## src/rtl/coin_ledger.sv

```systemverilog
// Live two-player coin ledger: loads a starting memory, then serves key-checked transfers.
// Optional COIN_LEDGER_STATS_EN adds ok_count/fail_count response counters.
module coin_ledger #(
    parameter logic [7:0] MAX_BALANCE = 8'd255
) (
    input  logic        clk,
    input  logic        reset,
    input  logic        load,
    input  logic [47:0] starting_memory,
    input  logic        tx_valid,
    output logic        tx_ready,
    input  logic        tx_from,
    input  logic [7:0]  tx_key,
    input  logic [7:0]  tx_amount,
    output logic        resp_valid,
    output logic [1:0]  resp_code,
    output logic [47:0] memory_out,
    output logic        initialized
`ifdef COIN_LEDGER_STATS_EN
    ,
    output logic [7:0]  ok_count,
    output logic [7:0]  fail_count
`endif
);

    typedef enum logic [2:0] {StUninit, StIdle, StCheck, StCommit, StResp} state_e;

    state_e      state_q;
    logic        from_q;
    logic [7:0]  key_q;
    logic [7:0]  amount_q;
    logic [1:0]  code_q;

    logic [7:0]  sender_key;
    logic [7:0]  sender_money;
    logic [7:0]  recv_money;
    logic [8:0]  recv_sum;
    logic [1:0]  check_code;
    logic [47:0] commit_mem;

    assign tx_ready = (state_q == StIdle) && !load;

    // Byte layout: [47:40] p1 key, [31:24] p1 money, [23:16] p2 key, [7:0] p2 money.
    always_comb begin
        sender_key   = from_q ? memory_out[23:16] : memory_out[47:40];
        sender_money = from_q ? memory_out[7:0]   : memory_out[31:24];
        recv_money   = from_q ? memory_out[31:24] : memory_out[7:0];
        recv_sum     = {1'b0, recv_money} + {1'b0, amount_q};
        if (key_q != sender_key) begin
            check_code = 2'd1;
        end else if (amount_q > sender_money) begin
            check_code = 2'd2;
        end else if (recv_sum > {1'b0, MAX_BALANCE}) begin
            check_code = 2'd3;
        end else begin
            check_code = 2'd0;
        end
    end

    always_comb begin
        commit_mem = memory_out;
        if (from_q) begin
            commit_mem[7:0]   = memory_out[7:0] - amount_q;
            commit_mem[31:24] = memory_out[31:24] + amount_q;
        end else begin
            commit_mem[31:24] = memory_out[31:24] - amount_q;
            commit_mem[7:0]   = memory_out[7:0] + amount_q;
        end
    end

    always_ff @(posedge clk or posedge reset) begin
        if (reset) begin
            state_q     <= StUninit;
            from_q      <= 1'b0;
            key_q       <= 8'd0;
            amount_q    <= 8'd0;
            code_q      <= 2'd0;
            resp_valid  <= 1'b0;
            resp_code   <= 2'd0;
            memory_out  <= 48'd0;
            initialized <= 1'b0;
`ifdef COIN_LEDGER_STATS_EN
            ok_count    <= 8'd0;
            fail_count  <= 8'd0;
`endif
        end else if (load) begin
            // Load wins over everything and silently drops any in-flight request.
            state_q     <= StIdle;
            memory_out  <= starting_memory;
            initialized <= 1'b1;
            resp_valid  <= 1'b0;
`ifdef COIN_LEDGER_STATS_EN
            ok_count    <= 8'd0;
            fail_count  <= 8'd0;
`endif
        end else begin
            resp_valid <= 1'b0;
            unique case (state_q)
                StUninit: state_q <= StUninit;
                StIdle: begin
                    if (tx_valid) begin
                        from_q   <= tx_from;
                        key_q    <= tx_key;
                        amount_q <= tx_amount;
                        state_q  <= StCheck;
                    end
                end
                StCheck: begin
                    code_q  <= check_code;
                    state_q <= StCommit;
                end
                StCommit: begin
                    if (code_q == 2'd0) begin
                        memory_out <= commit_mem;
                    end
                    resp_code  <= code_q;
                    resp_valid <= 1'b1;
                    state_q    <= StResp;
                end
                StResp: begin
                    state_q <= StIdle;
`ifdef COIN_LEDGER_STATS_EN
                    if (resp_code == 2'd0) begin
                        ok_count <= ok_count + 8'd1;
                    end else begin
                        fail_count <= fail_count + 8'd1;
                    end
`endif
                end
                default: state_q <= StUninit;
            endcase
        end
    end

endmodule

```

## config.mk

```make
export PLATFORM = ihp-sg13g2
export DESIGN_NAME = coin_ledger
export DESIGN_NICKNAME = d
export VERILOG_FILES = /design/src/rtl/coin_ledger.sv
export SDC_FILE = /design/constraint.sdc
export NUM_CORES = 1
export LEC_CHECK = 0
export BUFFER_PORTS_ARGS = -buffer_cell sg13g2_buf_2
export CORE_MARGIN = 24
export CORE_UTILIZATION = 28
export CTS_CLUSTER_SIZE = 8
export DETAILED_ROUTE_END_ITERATION = 6
export PLACE_DENSITY = 0.51
export RECOVER_POWER = 50
export SYNTH_ARGS = -nofsm -noshare
export SYNTH_HDL_FRONTEND = slang
export SYNTH_SLANG_ARGS = --single-unit
```

## constraint.sdc

```tcl
create_clock -name clk -period 2 [get_ports clk]
set_clock_uncertainty 0.05 [all_clocks]
set_input_delay 0.4 -clock clk [delete_from_list [all_inputs] [get_ports clk]]
set_output_delay 0.4 -clock clk [all_outputs]
set_load 0.01 [all_outputs]
```

### Word level (Yosys, flattened, before mapping)

Index checks and enable logic that the tools add are counted.

* flip-flop bits (word level): 74
* latch bits: 0
* RAM bits: 0
* memory bits (read-only): 0
* input port bits: 69
* output and inout bits: 53
* logic and storage cells: 49
* memories: 0

* add/subtract/negate cells: 5
* multiply operators: 0
* divide/modulo/power cells: 0
* order comparisons: 2
* equal/unequal tests: 6
* shift operators: 0
* muxes and demuxes: 16
* bitwise logic cells: 1
* reductions and logical operators: 9

Operators with widths (count)
* $mux W32: 2
* $mux W48: 1
* $mux W8: 5
* $add A8 B8 Y8: 2
* $sub A8 B8 Y8: 2
* $pmux W3 S4: 1
* $add A8 B8 Y9: 1
* $gt A9 B8 Y1 const B: 1
* $gt A8 B8 Y1: 1
* $ne A8 B8 Y1: 1
* $eq A3 B2 Y1 const B: 2
* $mux W2: 3
* $mux W3: 2
* $reduce_and A2 Y1: 3
* $reduce_bool A2 Y1: 2
* $eq A3 B1 Y1 const B: 1
* $eq A3 B3 Y1 const B: 1
* $ne A3 B3 Y1 const B: 1
* $reduce_and A3 Y1: 1
* $logic_not A2 Y1: 1
* $mux W1: 2
* $logic_and A1 B1 Y1: 1
* $logic_not A1 Y1: 1
* $not A1 Y1: 1

### Longest topological paths before layout

Gate-level depths: netlist (run 1).

* depth in word-level cells: 6
* depth in mapped cells: 12
* depth with buffers taken out: 9

### Least setup slack after synthesis (run 1)

OpenSTA, ideal clock, no wires.

* kind: register to register
* start point: reg amount_q[1]
* end point: reg memory_out[7]
* library setup time: 120 ps
* data arrival time: 1614 ps
* data required time: 1830 ps
* path slack: 215 ps
* stages on the path, launching flop included: 11
* buffers on the path: 1
* clock period less this slack: 1785 ps
* path through: dfrbpq_1 > buf_16 > o21ai_1 > and3_1 > a22oi_1 > a221oi_1 > a221oi_1 > o21ai_1 > o21ai_1 > nor4_2 > nand3b_1

* cells in the longest elaborated chain, start to end: 5
* elaborated cells between the ends (all ways): 6
* those cells by class: add/sub (2); mux (4)

RTL lines
* from (decl): RTL line 31 `logic [7:0] amount_q;`
* from (signal assigned): RTL line 104 `amount_q <= tx_amount;`
* $add A8 B8 Y8 / $sub A8 B8 Y8 (equally long branches): RTL line 67, 63
* $mux W8 *: RTL line 62 `if (from_q) begin`
* $mux W32 *: RTL line 113 `if (code_q == 2'd0) begin`
* $mux W32 *: RTL line 98 `unique case (state_q)`
* $mux W48 *: RTL line 86 `end else if (load) begin`
* to (signal assigned): RTL line 89 `memory_out <= starting_memory;`
* to (signal assigned): RTL line 114 `memory_out <= commit_mem;`
* to (decl): RTL line 17 `output logic [47:0] memory_out,`

Every way passes the cells marked *; elsewhere a longest branch is shown, timed or not. The select of a mux whose other input is x is not followed.
A chain may end at the register's enable or synchronous reset.

### Final worst setup path (run 1)

Ends and elaborated chain as after synthesis.

==> out/qor.txt, run 1 <==
Status: finished with violations
Failing checks: fanout limit
Hold crit path type: input pin to flop
Port Buffers: 121
Final WS setup: 0.1179 ns
First-pass GRT wire length: 29,770 µm
Synthesis warning total: 1
Max clock buf depth: 2
DRT Pass-1 Iters: 4
Die Height: 220.8 µm
Largest net degree at the start of global routing: 17
Commonest non-fill, non-tap cell in the layout: buf_2
Ratio of final minimum period to clock period: 94.11%
Vias per cell: 5.958
CP Max Fanout: 8
Remaining Overflow, GRT: 0
Critical Path Start Type: flop
Syn_nets: 568
Worst slew pin tran: 0.3202 ns
Row count: 45
Synth cell types: 29
ANT nets after route: 0
Die ar.: 48,740 µm²
H-Tree Depth: 4
VDD IR max: 14.28 mV
Placement Cell Area: 9511 µm²
Hold Fails Final Rpt: 0
CP arrival: 2.01 ns
Gr usage total: 5.503%
Cell Area, Synth: 8357 µm²
Post-synthesis instance total: 499
CTS tree: built
Commonest non-fill, non-tap cells in the layout: buf_2, dfrbpq_1, mux2_1
Max Slew Vio Count: 0
Clock latency on the worst-skew pair: 0.30 ns
Taps Inserted: 0
Initial core utilization: 28.51%
Via count: 3,962
Fmax: 531.3 MHz
DRC errors left: 0
Tmin final: 1.882 ns
Share of cells above drive strength 1: 21.65%
Core area: 29,310 µm²
Detailed Place HPWL: 16,270 µm
RSZ-0062 raised after global routing: false
IO Pins: 122
CTS Buf Count: 17
Crit end category: flop
RePlAce Congestion: 0.5593
Starting DRC count in detailed routing: 164
CP Data Required Time: 2.13 ns
Final setup violation count: 0
Sequential-to-total area share from yosys stat: 43.38%
Cell taking the most area after synthesis: dfrbpq_1
Pins over their fanout limit: 1
Clock sinks: 74
Register bit count reported by yosys: 74
Cell area after layout: 10,320 µm²
DR WL/cell: 29.83 µm
Leakage: 1.248 µW
Area Growth Syn to Fin: 23.45%
Relative slew slack: 87.23%
Clock Pin Slew Worst Setup and Hold Paths: 0.03 ns
Total Wirelength: 19,840 µm
Vias in the first global route: 4,365
DIE WIDTH: 220.8 µm
# Max-Cap Violations: 0
Worst setup path class: flop to flop
DP Worst Slack: 0.1513 ns
Final Net Count: 730
Antenna cells: 0
Top-area cell type share of the netlist area: 43.38%
Syn_area_per_cell: 16.75 µm²
Setup TNS: 0 ns
Root buf cell: buf_8
Initial antenna violation count: 0
Synth area leaders: dfrbpq_1, mux2_1, xnor2_1
Pwr dens: 548.5 nW/µm²
cell type report:
| cell class | instances | area [µm²] |
|---|---|---|
| Clock inverter | 6 | 32.66 |
| Sequential cell | 74 | 3625 |
| Multi-Input combinational cell | 366 | 4255 |
| Timing Repair Buffer | 181 | 1540 |
| Fill cell | 1908 | 19000 |
| Inverter | 21 | 114.3 |
| Clock buffer | 17 | 749.3 |
through the flow:
| step | utilization, % | hold slack [ns] | instances | total power [µW] |
|---|---|---|---|---|
| after detailed placement | 32.45 | 0.2426 | 640 | 3943 |
| after floorplan | - | 0.2436 | 499 | 3527 |
| after global routing | 35.20 | 0.1711 | 665 | 5965 |
| final | 35.20 | 0.2139 | 665 | 5659 |
| after global placement | 32.45 | 0.2409 | 640 | 3916 |
| after CTS | 35.12 | 0.1958 | 663 | 5696 |
critical path, stage by stage, from the launching register on:
cell	delay, ns
dfrbpq_1	0.24
buf_1	0.12
or4_1	0.27
nor3_1	0.16
a21oi_1	0.11
xnor2_1	0.18
buf_1	0.11
nand2b_1	0.10
or2_1	0.12
o21ai_1	0.14
nor4_2	0.07
nand3b_1	0.10
cell families (layout without fill, tap and decap cells):
group / Yosys count / after routing / share of synthesized area, %
AOI/OAI and AO/OA: 88 / 88 / 10.70
buffers and inverters: 59 / 225 / 5.840
DFF: 74 / 74 / 43.38
xor gates and xnor gates: 40 / 40 / 6.948
muxes: 68 / 68 / 14.76
and+or+nand+nor: 170 / 170 / 18.37
worst paths after layout:
kind                                              start                    endpoint  slack, ns  cells past startpoint
worst max-delay path            amount_q[1]$_DFFE_PP0P_   memory_out[7]$_DFFE_PP0P_       0.12                     11
worst min-delay path                starting_memory[28]  memory_out[28]$_DFFE_PP0P_       0.21                      3
worst max register to register  amount_q[1]$_DFFE_PP0P_   memory_out[7]$_DFFE_PP0P_       0.12                     11
worst min register to register  initialized$_DFFE_PP0P_     initialized$_DFFE_PP0P_       0.25                      1
max in group asynchronous                         reset     amount_q[1]$_DFFE_PP0P_       1.04                      4
min in group asynchronous                         reset  memory_out[45]$_DFFE_PP0P_       0.31                      2
registers in the layout, indices dropped and copies added, names as in the netlist:
name,count
memory_out,48
amount_q,8
key_q,8
state_q,3
code_q,2
resp_code,2
from_q,1
initialized,1
resp_valid,1
power by group:
| part | switching, µW | internal (µW) | total (µW) |
|---|---|---|---|
| sequential | 155 | 2230 | 2390 |
| combinational | 828 | 727 | 1560 |
| clock | 511 | 1200 | 1720 |
| total | 1490 | 4160 | 5660 |
cells in the mapped netlist, drive strengths merged:
cell type / number
nor3: 12
nor2b: 6
or2: 5
mux2: 68
nand3b: 2
and2: 10
nor4: 8
nor2: 35
buf: 38
a21oi: 18
nand2: 42
nand2b: 15
or3: 8
a221oi: 10
or4: 8
xnor2: 34
o21ai: 43
inv: 21
nand3: 9
a21o: 6
nand4: 5
and3: 5
a22oi: 11
dfrbpq: 74
xor2: 6
metal layers:
| metal | up-vias | global-route usage (%) | wire length (µm) |
|---|---|---|---|
| Metal3 | 70 | 9.982 | 9940 |
| Metal1 | 2120 | - | - |
| Metal5 | - | 0 | 0 |
| Metal2 | 1772 | 12.22 | 9594 |
| Metal4 | 0 | 0 | 303 |
repair_timing:
item,CTS,global route
endpoints found under the setup margin,0,2
hold buffers,0,0
setup buffers,0,2
gates resized for setup,0,3
Power figures use the tool's default switching activity.
==> run 2: changes to the inputs <==
--- a/config.mk
+++ b/config.mk
@@ -8,7 +8,7 @@
 export BUFFER_PORTS_ARGS = -buffer_cell sg13g2_buf_2
 export CORE_MARGIN = 24
 export CORE_UTILIZATION = 28
-export CTS_CLUSTER_SIZE = 8
+export CTS_CLUSTER_SIZE = 7
 export DETAILED_ROUTE_END_ITERATION = 6
 export PLACE_DENSITY = 0.51
 export RECOVER_POWER = 50
==> constraint.sdc (replaced) <==
create_clock -name clk -period 1.7 [get_ports clk]
set_clock_uncertainty 0.05 [all_clocks]
set_input_delay 0.34 -clock clk [delete_from_list [all_inputs] [get_ports clk]]
set_output_delay 0.34 -clock clk [all_outputs]
set_load 0.01 [all_outputs]
==> run 2 against run 1 <==
The flow still finishes with violations (fanout limit). Sequential share of layout area shrank 1.4 points. Clock power is 23% higher. Die area stayed put. Cell count grew 7.4%. Sequential power rose by 17%. Maximum frequency rose by 12%. Core utilization rose by 1.5 points. Setup slack worse by 0.098 ns. Combinational power grew 30%. First-iteration DRC count increased by 7.3%. Count of clock-buffer cells in the layout increased by 8. Via count is 4.4% higher. Critical path type unchanged.
==> out/qor.txt, run 2 (same netlist as run 1, synthesis figures left out) <==
Leakage: 1.220 µW
Hold Slack: 0.1644 ns
Final setup violation count: 0
Largest net degree at the start of global routing: 17
Worst setup path class: flop to flop
Antenna cells: 0
Initial core utilization: 28.51%
Remaining Overflow, GRT: 0
Max FFs per register: 48
Crit end category: flop
Die Height: 220.8 µm
Hold Fails Final Rpt: 0
Critical Path Start Type: flop
Top sig layer: Metal4
Fmax: 595.2 MHz
Share of cells above drive strength 1: 21.99%
Failing checks: fanout limit
ANT nets after route: 0
# Max-Cap Violations: 0
Gr usage total: 5.743%
Tmin final: 1.680 ns
Via count: 4,137
Total Wirelength: 20,610 µm
Pins over their fanout limit: 1
Largest register by flop count: memory_out
RSZ-0062 raised after global routing: true
IO Pins: 122
Commonest non-fill, non-tap cells in the layout: buf_2, buf_1, dfrbpq_1
Register Area: 3632 µm²
Max clock buf depth: 2
DRT Pass-1 Iters: 4
Clock latency on the worst-skew pair: 0.30 ns
H-Tree Depth: 4
Status: finished with violations
CTS Buf Count: 17
WL Metal3: 10,230 µm
Internal Power: 5094 µW
Switching Fraction: 26.58%
CTS tree: built
Finished Layout Cells: 714
Reg-to-reg setup timing slack: 0.02 ns
Comb power frac: 29.3%
DP Cell Count: 678
Sw Pwr: 1844 µW
Starting DRC count in detailed routing: 176
RePlAce Congestion: 0.5691
Initial antenna violation count: 0
Vias per cell: 5.794
DIE WIDTH: 220.8 µm
Hold crit path type: input pin to flop
Core area: 29,310 µm²
Metal4 routed WL: 397 µm
Clock sinks: 74
Worst slew pin tran: 0.2669 ns
CP Data Required Time: 1.82 ns
Top Registers: memory_out x48, amount_q x8, key_q x8
Port Buffers: 121
First-pass GRT wire length: 31,090 µm
Vias in the first global route: 4,463
Root buf cell: buf_8
Detailed Place HPWL: 17,030 µm
Row count: 45
Ratio of final minimum period to clock period: 98.83%
Multi-input logic area: 4271 µm²
DR WL/cell: 28.87 µm
Clk pwr share: 30.4%
Clock Pin Slew Worst Setup and Hold Paths: 0.03 ns
Sequential power share: 40.3%
DRC errors left: 0
Area Growth Syn to Fin: 28.75%
Relative slew slack: 89.36%
DRT Metal2 WL: 9987 µm
Setup TNS: 0 ns
Die ar.: 48,740 µm²
Hold-fix buffers at CTS: 0
Pwr dens: 644.9 nW/µm²
Final Net Count: 771
CP Max Fanout: 6
Max Slew Vio Count: 0
VDD IR max: 10.53 mV
Commonest non-fill, non-tap cell in the layout: buf_2
# fillers: 1,905
CP arrival: 1.80 ns
Taps Inserted: 0
## run 2: power by group through the flow
stage | Sequential, µW | Combinational [µW] | Clock [µW]
4_1_cts | 2800 | 1970 | 2150
3_3_place_gp | 2800 | 1930 | 0
6_report | 2790 | 2030 | 2110
3_5_place_dp | 2810 | 1960 | 0
2_1_floorplan | 2760 | 1390 | 0
5_1_grt | 2830 | 2250 | 2230
## run 2: final cells by class
cell class / count / share of cell area, %
multi-input combinational: 366 / 39.70
clock buffer: 25 / 7.504
timing repair buffer: 222 / 17.67
inverter: 21 / 1.062
clock inverter: 6 / 0.3035
sequential: 74 / 33.76
## run 2: worst max-delay path, stage by stage (launching register included)
cell and delay (ns):
dfrbpq_2 0.21, buf_8 0.09, or4_1 0.23, nor3_2 0.15
a21oi_2 0.09, xnor2_1 0.17, nand2b_1 0.12, or2_1 0.11
o21ai_1 0.17, nor4_2 0.07, nand3b_1 0.09
## run 2: per-layer routing
| metal | vias up | GRT usage, % |
|---|---|---|
| Metal4 | 0 | 0.1001 |
| Metal3 | 69 | 10.22 |
| Metal1 | 2211 | - |
| Metal2 | 1857 | 12.91 |
| Metal5 | - | 0 |
## run 2: what timing repair did
item,4_1_cts,5_1_grt
cloned,0,0
pin swaps,2,16
gates resized for setup,5,13
setup endpoints to repair,2,9
setup buffers,0,5
hold endpoints to repair,0,0
## run 2: metrics by stage
stage | power (µW) | cell area, µm² | worst slack (ns) | util, %
finish | 6939 | 10760 | 0.01991 | 36.71
global route | 7308 | 10760 | -0.1312 | 36.71
CTS | 6920 | 10680 | -0.0005169 | 36.43
detailed placement | 4771 | 9823 | -0.05897 | 33.51
global placement | 4737 | 9823 | -0.01695 | 33.51
floorplan | 4147 | 8363 | -0.02570 | -
## run 2: path summary, 6_finish.rpt
check	start	endpoint	cells past startpoint
worst max-delay path	amount_q[1]$_DFFE_PP0P_	memory_out[7]$_DFFE_PP0P_	10
worst min-delay path	starting_memory[28]	memory_out[28]$_DFFE_PP0P_	3
worst max register to register	amount_q[1]$_DFFE_PP0P_	memory_out[7]$_DFFE_PP0P_	10
worst min register to register	initialized$_DFFE_PP0P_	initialized$_DFFE_PP0P_	1
max in group asynchronous	reset	memory_out[4]$_DFFE_PP0P_	4
min in group asynchronous	reset	memory_out[32]$_DFFE_PP0P_	3
==> run 3: changes to the inputs <==
--- a/config.mk
+++ b/config.mk
@@ -12,6 +12,7 @@
 export DETAILED_ROUTE_END_ITERATION = 6
 export PLACE_DENSITY = 0.51
 export RECOVER_POWER = 50
+export SETUP_SLACK_MARGIN = 0.02
 export SYNTH_ARGS = -nofsm -noshare
 export SYNTH_HDL_FRONTEND = slang
 export SYNTH_SLANG_ARGS = --single-unit
==> run 3 against run 2 <==
The run ends with fanout limit, setup timing unresolved. Via count fell by 0.73%. Total power down 0.91%. Combinational power barely moved. Flip-flop and latch count unchanged. Critical path depth did not move. Die area unchanged. Largest power group unchanged. Core utilization decreased by 0.11 points.
==> out/qor.txt, run 3 (same netlist as run 1, synthesis figures left out) <==
Total Wirelength: 20,260 µm
Finished Layout Cells: 709
Die Height: 220.8 µm
Root buf cell: buf_8
Relative slew slack: 89.81%
Clock Pin Slew Worst Setup and Hold Paths: 0.03 ns
Fmax: 587.4 MHz
Clock latency on the worst-skew pair: 0.30 ns
Largest net degree at the start of global routing: 17
CTS Buf Count: 17
RePlAce Congestion: 0.5734
Critical R2R Launch: amount_q[1]$_DFFE_PP0P_
Initial core utilization: 28.51%
Multi-input logic area: 4295 µm²
Status: finished with violations
Ratio of final minimum period to clock period: 100.2%
Final setup violation count: 1
DR WL/cell: 28.57 µm
DRT Pass-1 Iters: 4
Detailed Place HPWL: 16,840 µm
Tmin final: 1.703 ns
Leakage: 1.216 µW
Register Area: 3631 µm²
Port Buffers: 121
DIE WIDTH: 220.8 µm
Starting DRC count in detailed routing: 138
Vias per cell: 5.793
Pins over their fanout limit: 1
# Max-Cap Violations: 0
DP Worst Slack: -0.01010 ns
Vias in the first global route: 4,401
Critical Path Start Type: flop
# fillers: 1,933
Worst setup path class: flop to flop
Antenna cells: 0
Final Net Count: 774
VDD IR max: 10.10 mV
Clock sinks: 74
Core area: 29,310 µm²
Worst slew pin tran: 0.2556 ns
Die ar.: 48,740 µm²
First-pass GRT wire length: 30,100 µm
Max Slew Vio Count: 0
Area Growth Syn to Fin: 28.38%
IO Pins: 122
Hold Startpoint: starting_memory[2]
Initial antenna violation count: 0
Pwr dens: 640.9 nW/µm²
Top Registers: memory_out x48, amount_q x8, key_q x8
Share of cells above drive strength 1: 23.41%
Commonest non-fill, non-tap cells in the layout: buf_2, buf_1, dfrbpq_1
ANT nets after route: 0
Via count: 4,107
Crit path launch: amount_q[1]$_DFFE_PP0P_
DRC errors left: 0
Max clock buf depth: 2
DP Cell Count: 679
Taps Inserted: 0
CP arrival: 1.82 ns
CTS tree: built
Failing checks: fanout limit, setup timing
H-Tree Depth: 4
Hold-fix buffers at CTS: 0
Hold Fails Final Rpt: 0
RSZ-0062 raised after global routing: true
Final WS setup: -0.002564 ns
Crit end category: flop
Remaining Overflow, GRT: 0
Largest register by flop count: memory_out
Hold crit path type: input pin to flop
Row count: 45
Commonest non-fill, non-tap cell in the layout: buf_2
CP Max Fanout: 6
Gr usage total: 5.573%
CP Data Required Time: 1.82 ns
Max FFs per register: 48
## run 3: power breakdown
group          switching [µW]  internal, µW
combinational            1060           993
clock                     608          1420
sequential                170          2630
## run 3: final cells by class
class                   instances  share of cell area, %
inverters                      21                  1.065
flip-flops and latches         74                  33.84
clock inverters                 6                 0.3044
multi-input cells             366                  40.03
repair buffers                225                  17.77
clock buffers                  17                  6.985
## run 3: stage by stage
step	cell area, µm²	TNS, ns	hold WS (ns)	util (%)	total power, µW
after global routing	10730	-0.6888	0.1237	36.60	7228
after detailed placement	9814	-0.01371	0.2420	33.48	4775
after floorplan	8364	-0.05012	0.2436	-	4149
after CTS	10640	0	0.1410	36.31	6873
final	10730	-0.002564	0.1542	36.60	6876
after global placement	9814	0	0.2411	33.48	4746
## run 3: what timing repair did
action / in CTS / in global routing
gates resized for setup: 7 / 14
pin swaps: 3 / 20
endpoints found under the hold margin: 0 / 0
endpoints found under the setup margin: 5 / 10
setup buffers: 1 / 7
## run 3: final timing paths
kind | depth (start not counted) | end | slack (ns)
worst max-delay path | 10 | memory_out[31]$_DFFE_PP0P_ | -0.003
worst min register to register | 1 | initialized$_DFFE_PP0P_ | 0.25
worst max register to register | 10 | memory_out[31]$_DFFE_PP0P_ | -0.003
worst min-delay path | 3 | memory_out[2]$_DFFE_PP0P_ | 0.15
min in group asynchronous | 2 | memory_out[32]$_DFFE_PP0P_ | 0.33
max in group asynchronous | 4 | memory_out[4]$_DFFE_PP0P_ | 0.71
## run 3: metal layers
metal / routed length (µm) / track usage (%)
Metal3: 10100 / 10.00
Metal4: 241 / 0
Metal5: 10 / 0
Metal2: 9909 / 12.51
## run 3: worst max-delay path, cell delays in order (launching register included)
cell      delay [ns]
dfrbpq_2        0.20
buf_1           0.09
or4_1           0.24
nor3_2          0.11
a21oi_1         0.10
xnor2_1         0.20
xnor2_1         0.18
or4_1           0.12
a221oi_1        0.04
o21ai_1         0.11
nand4_1         0.12
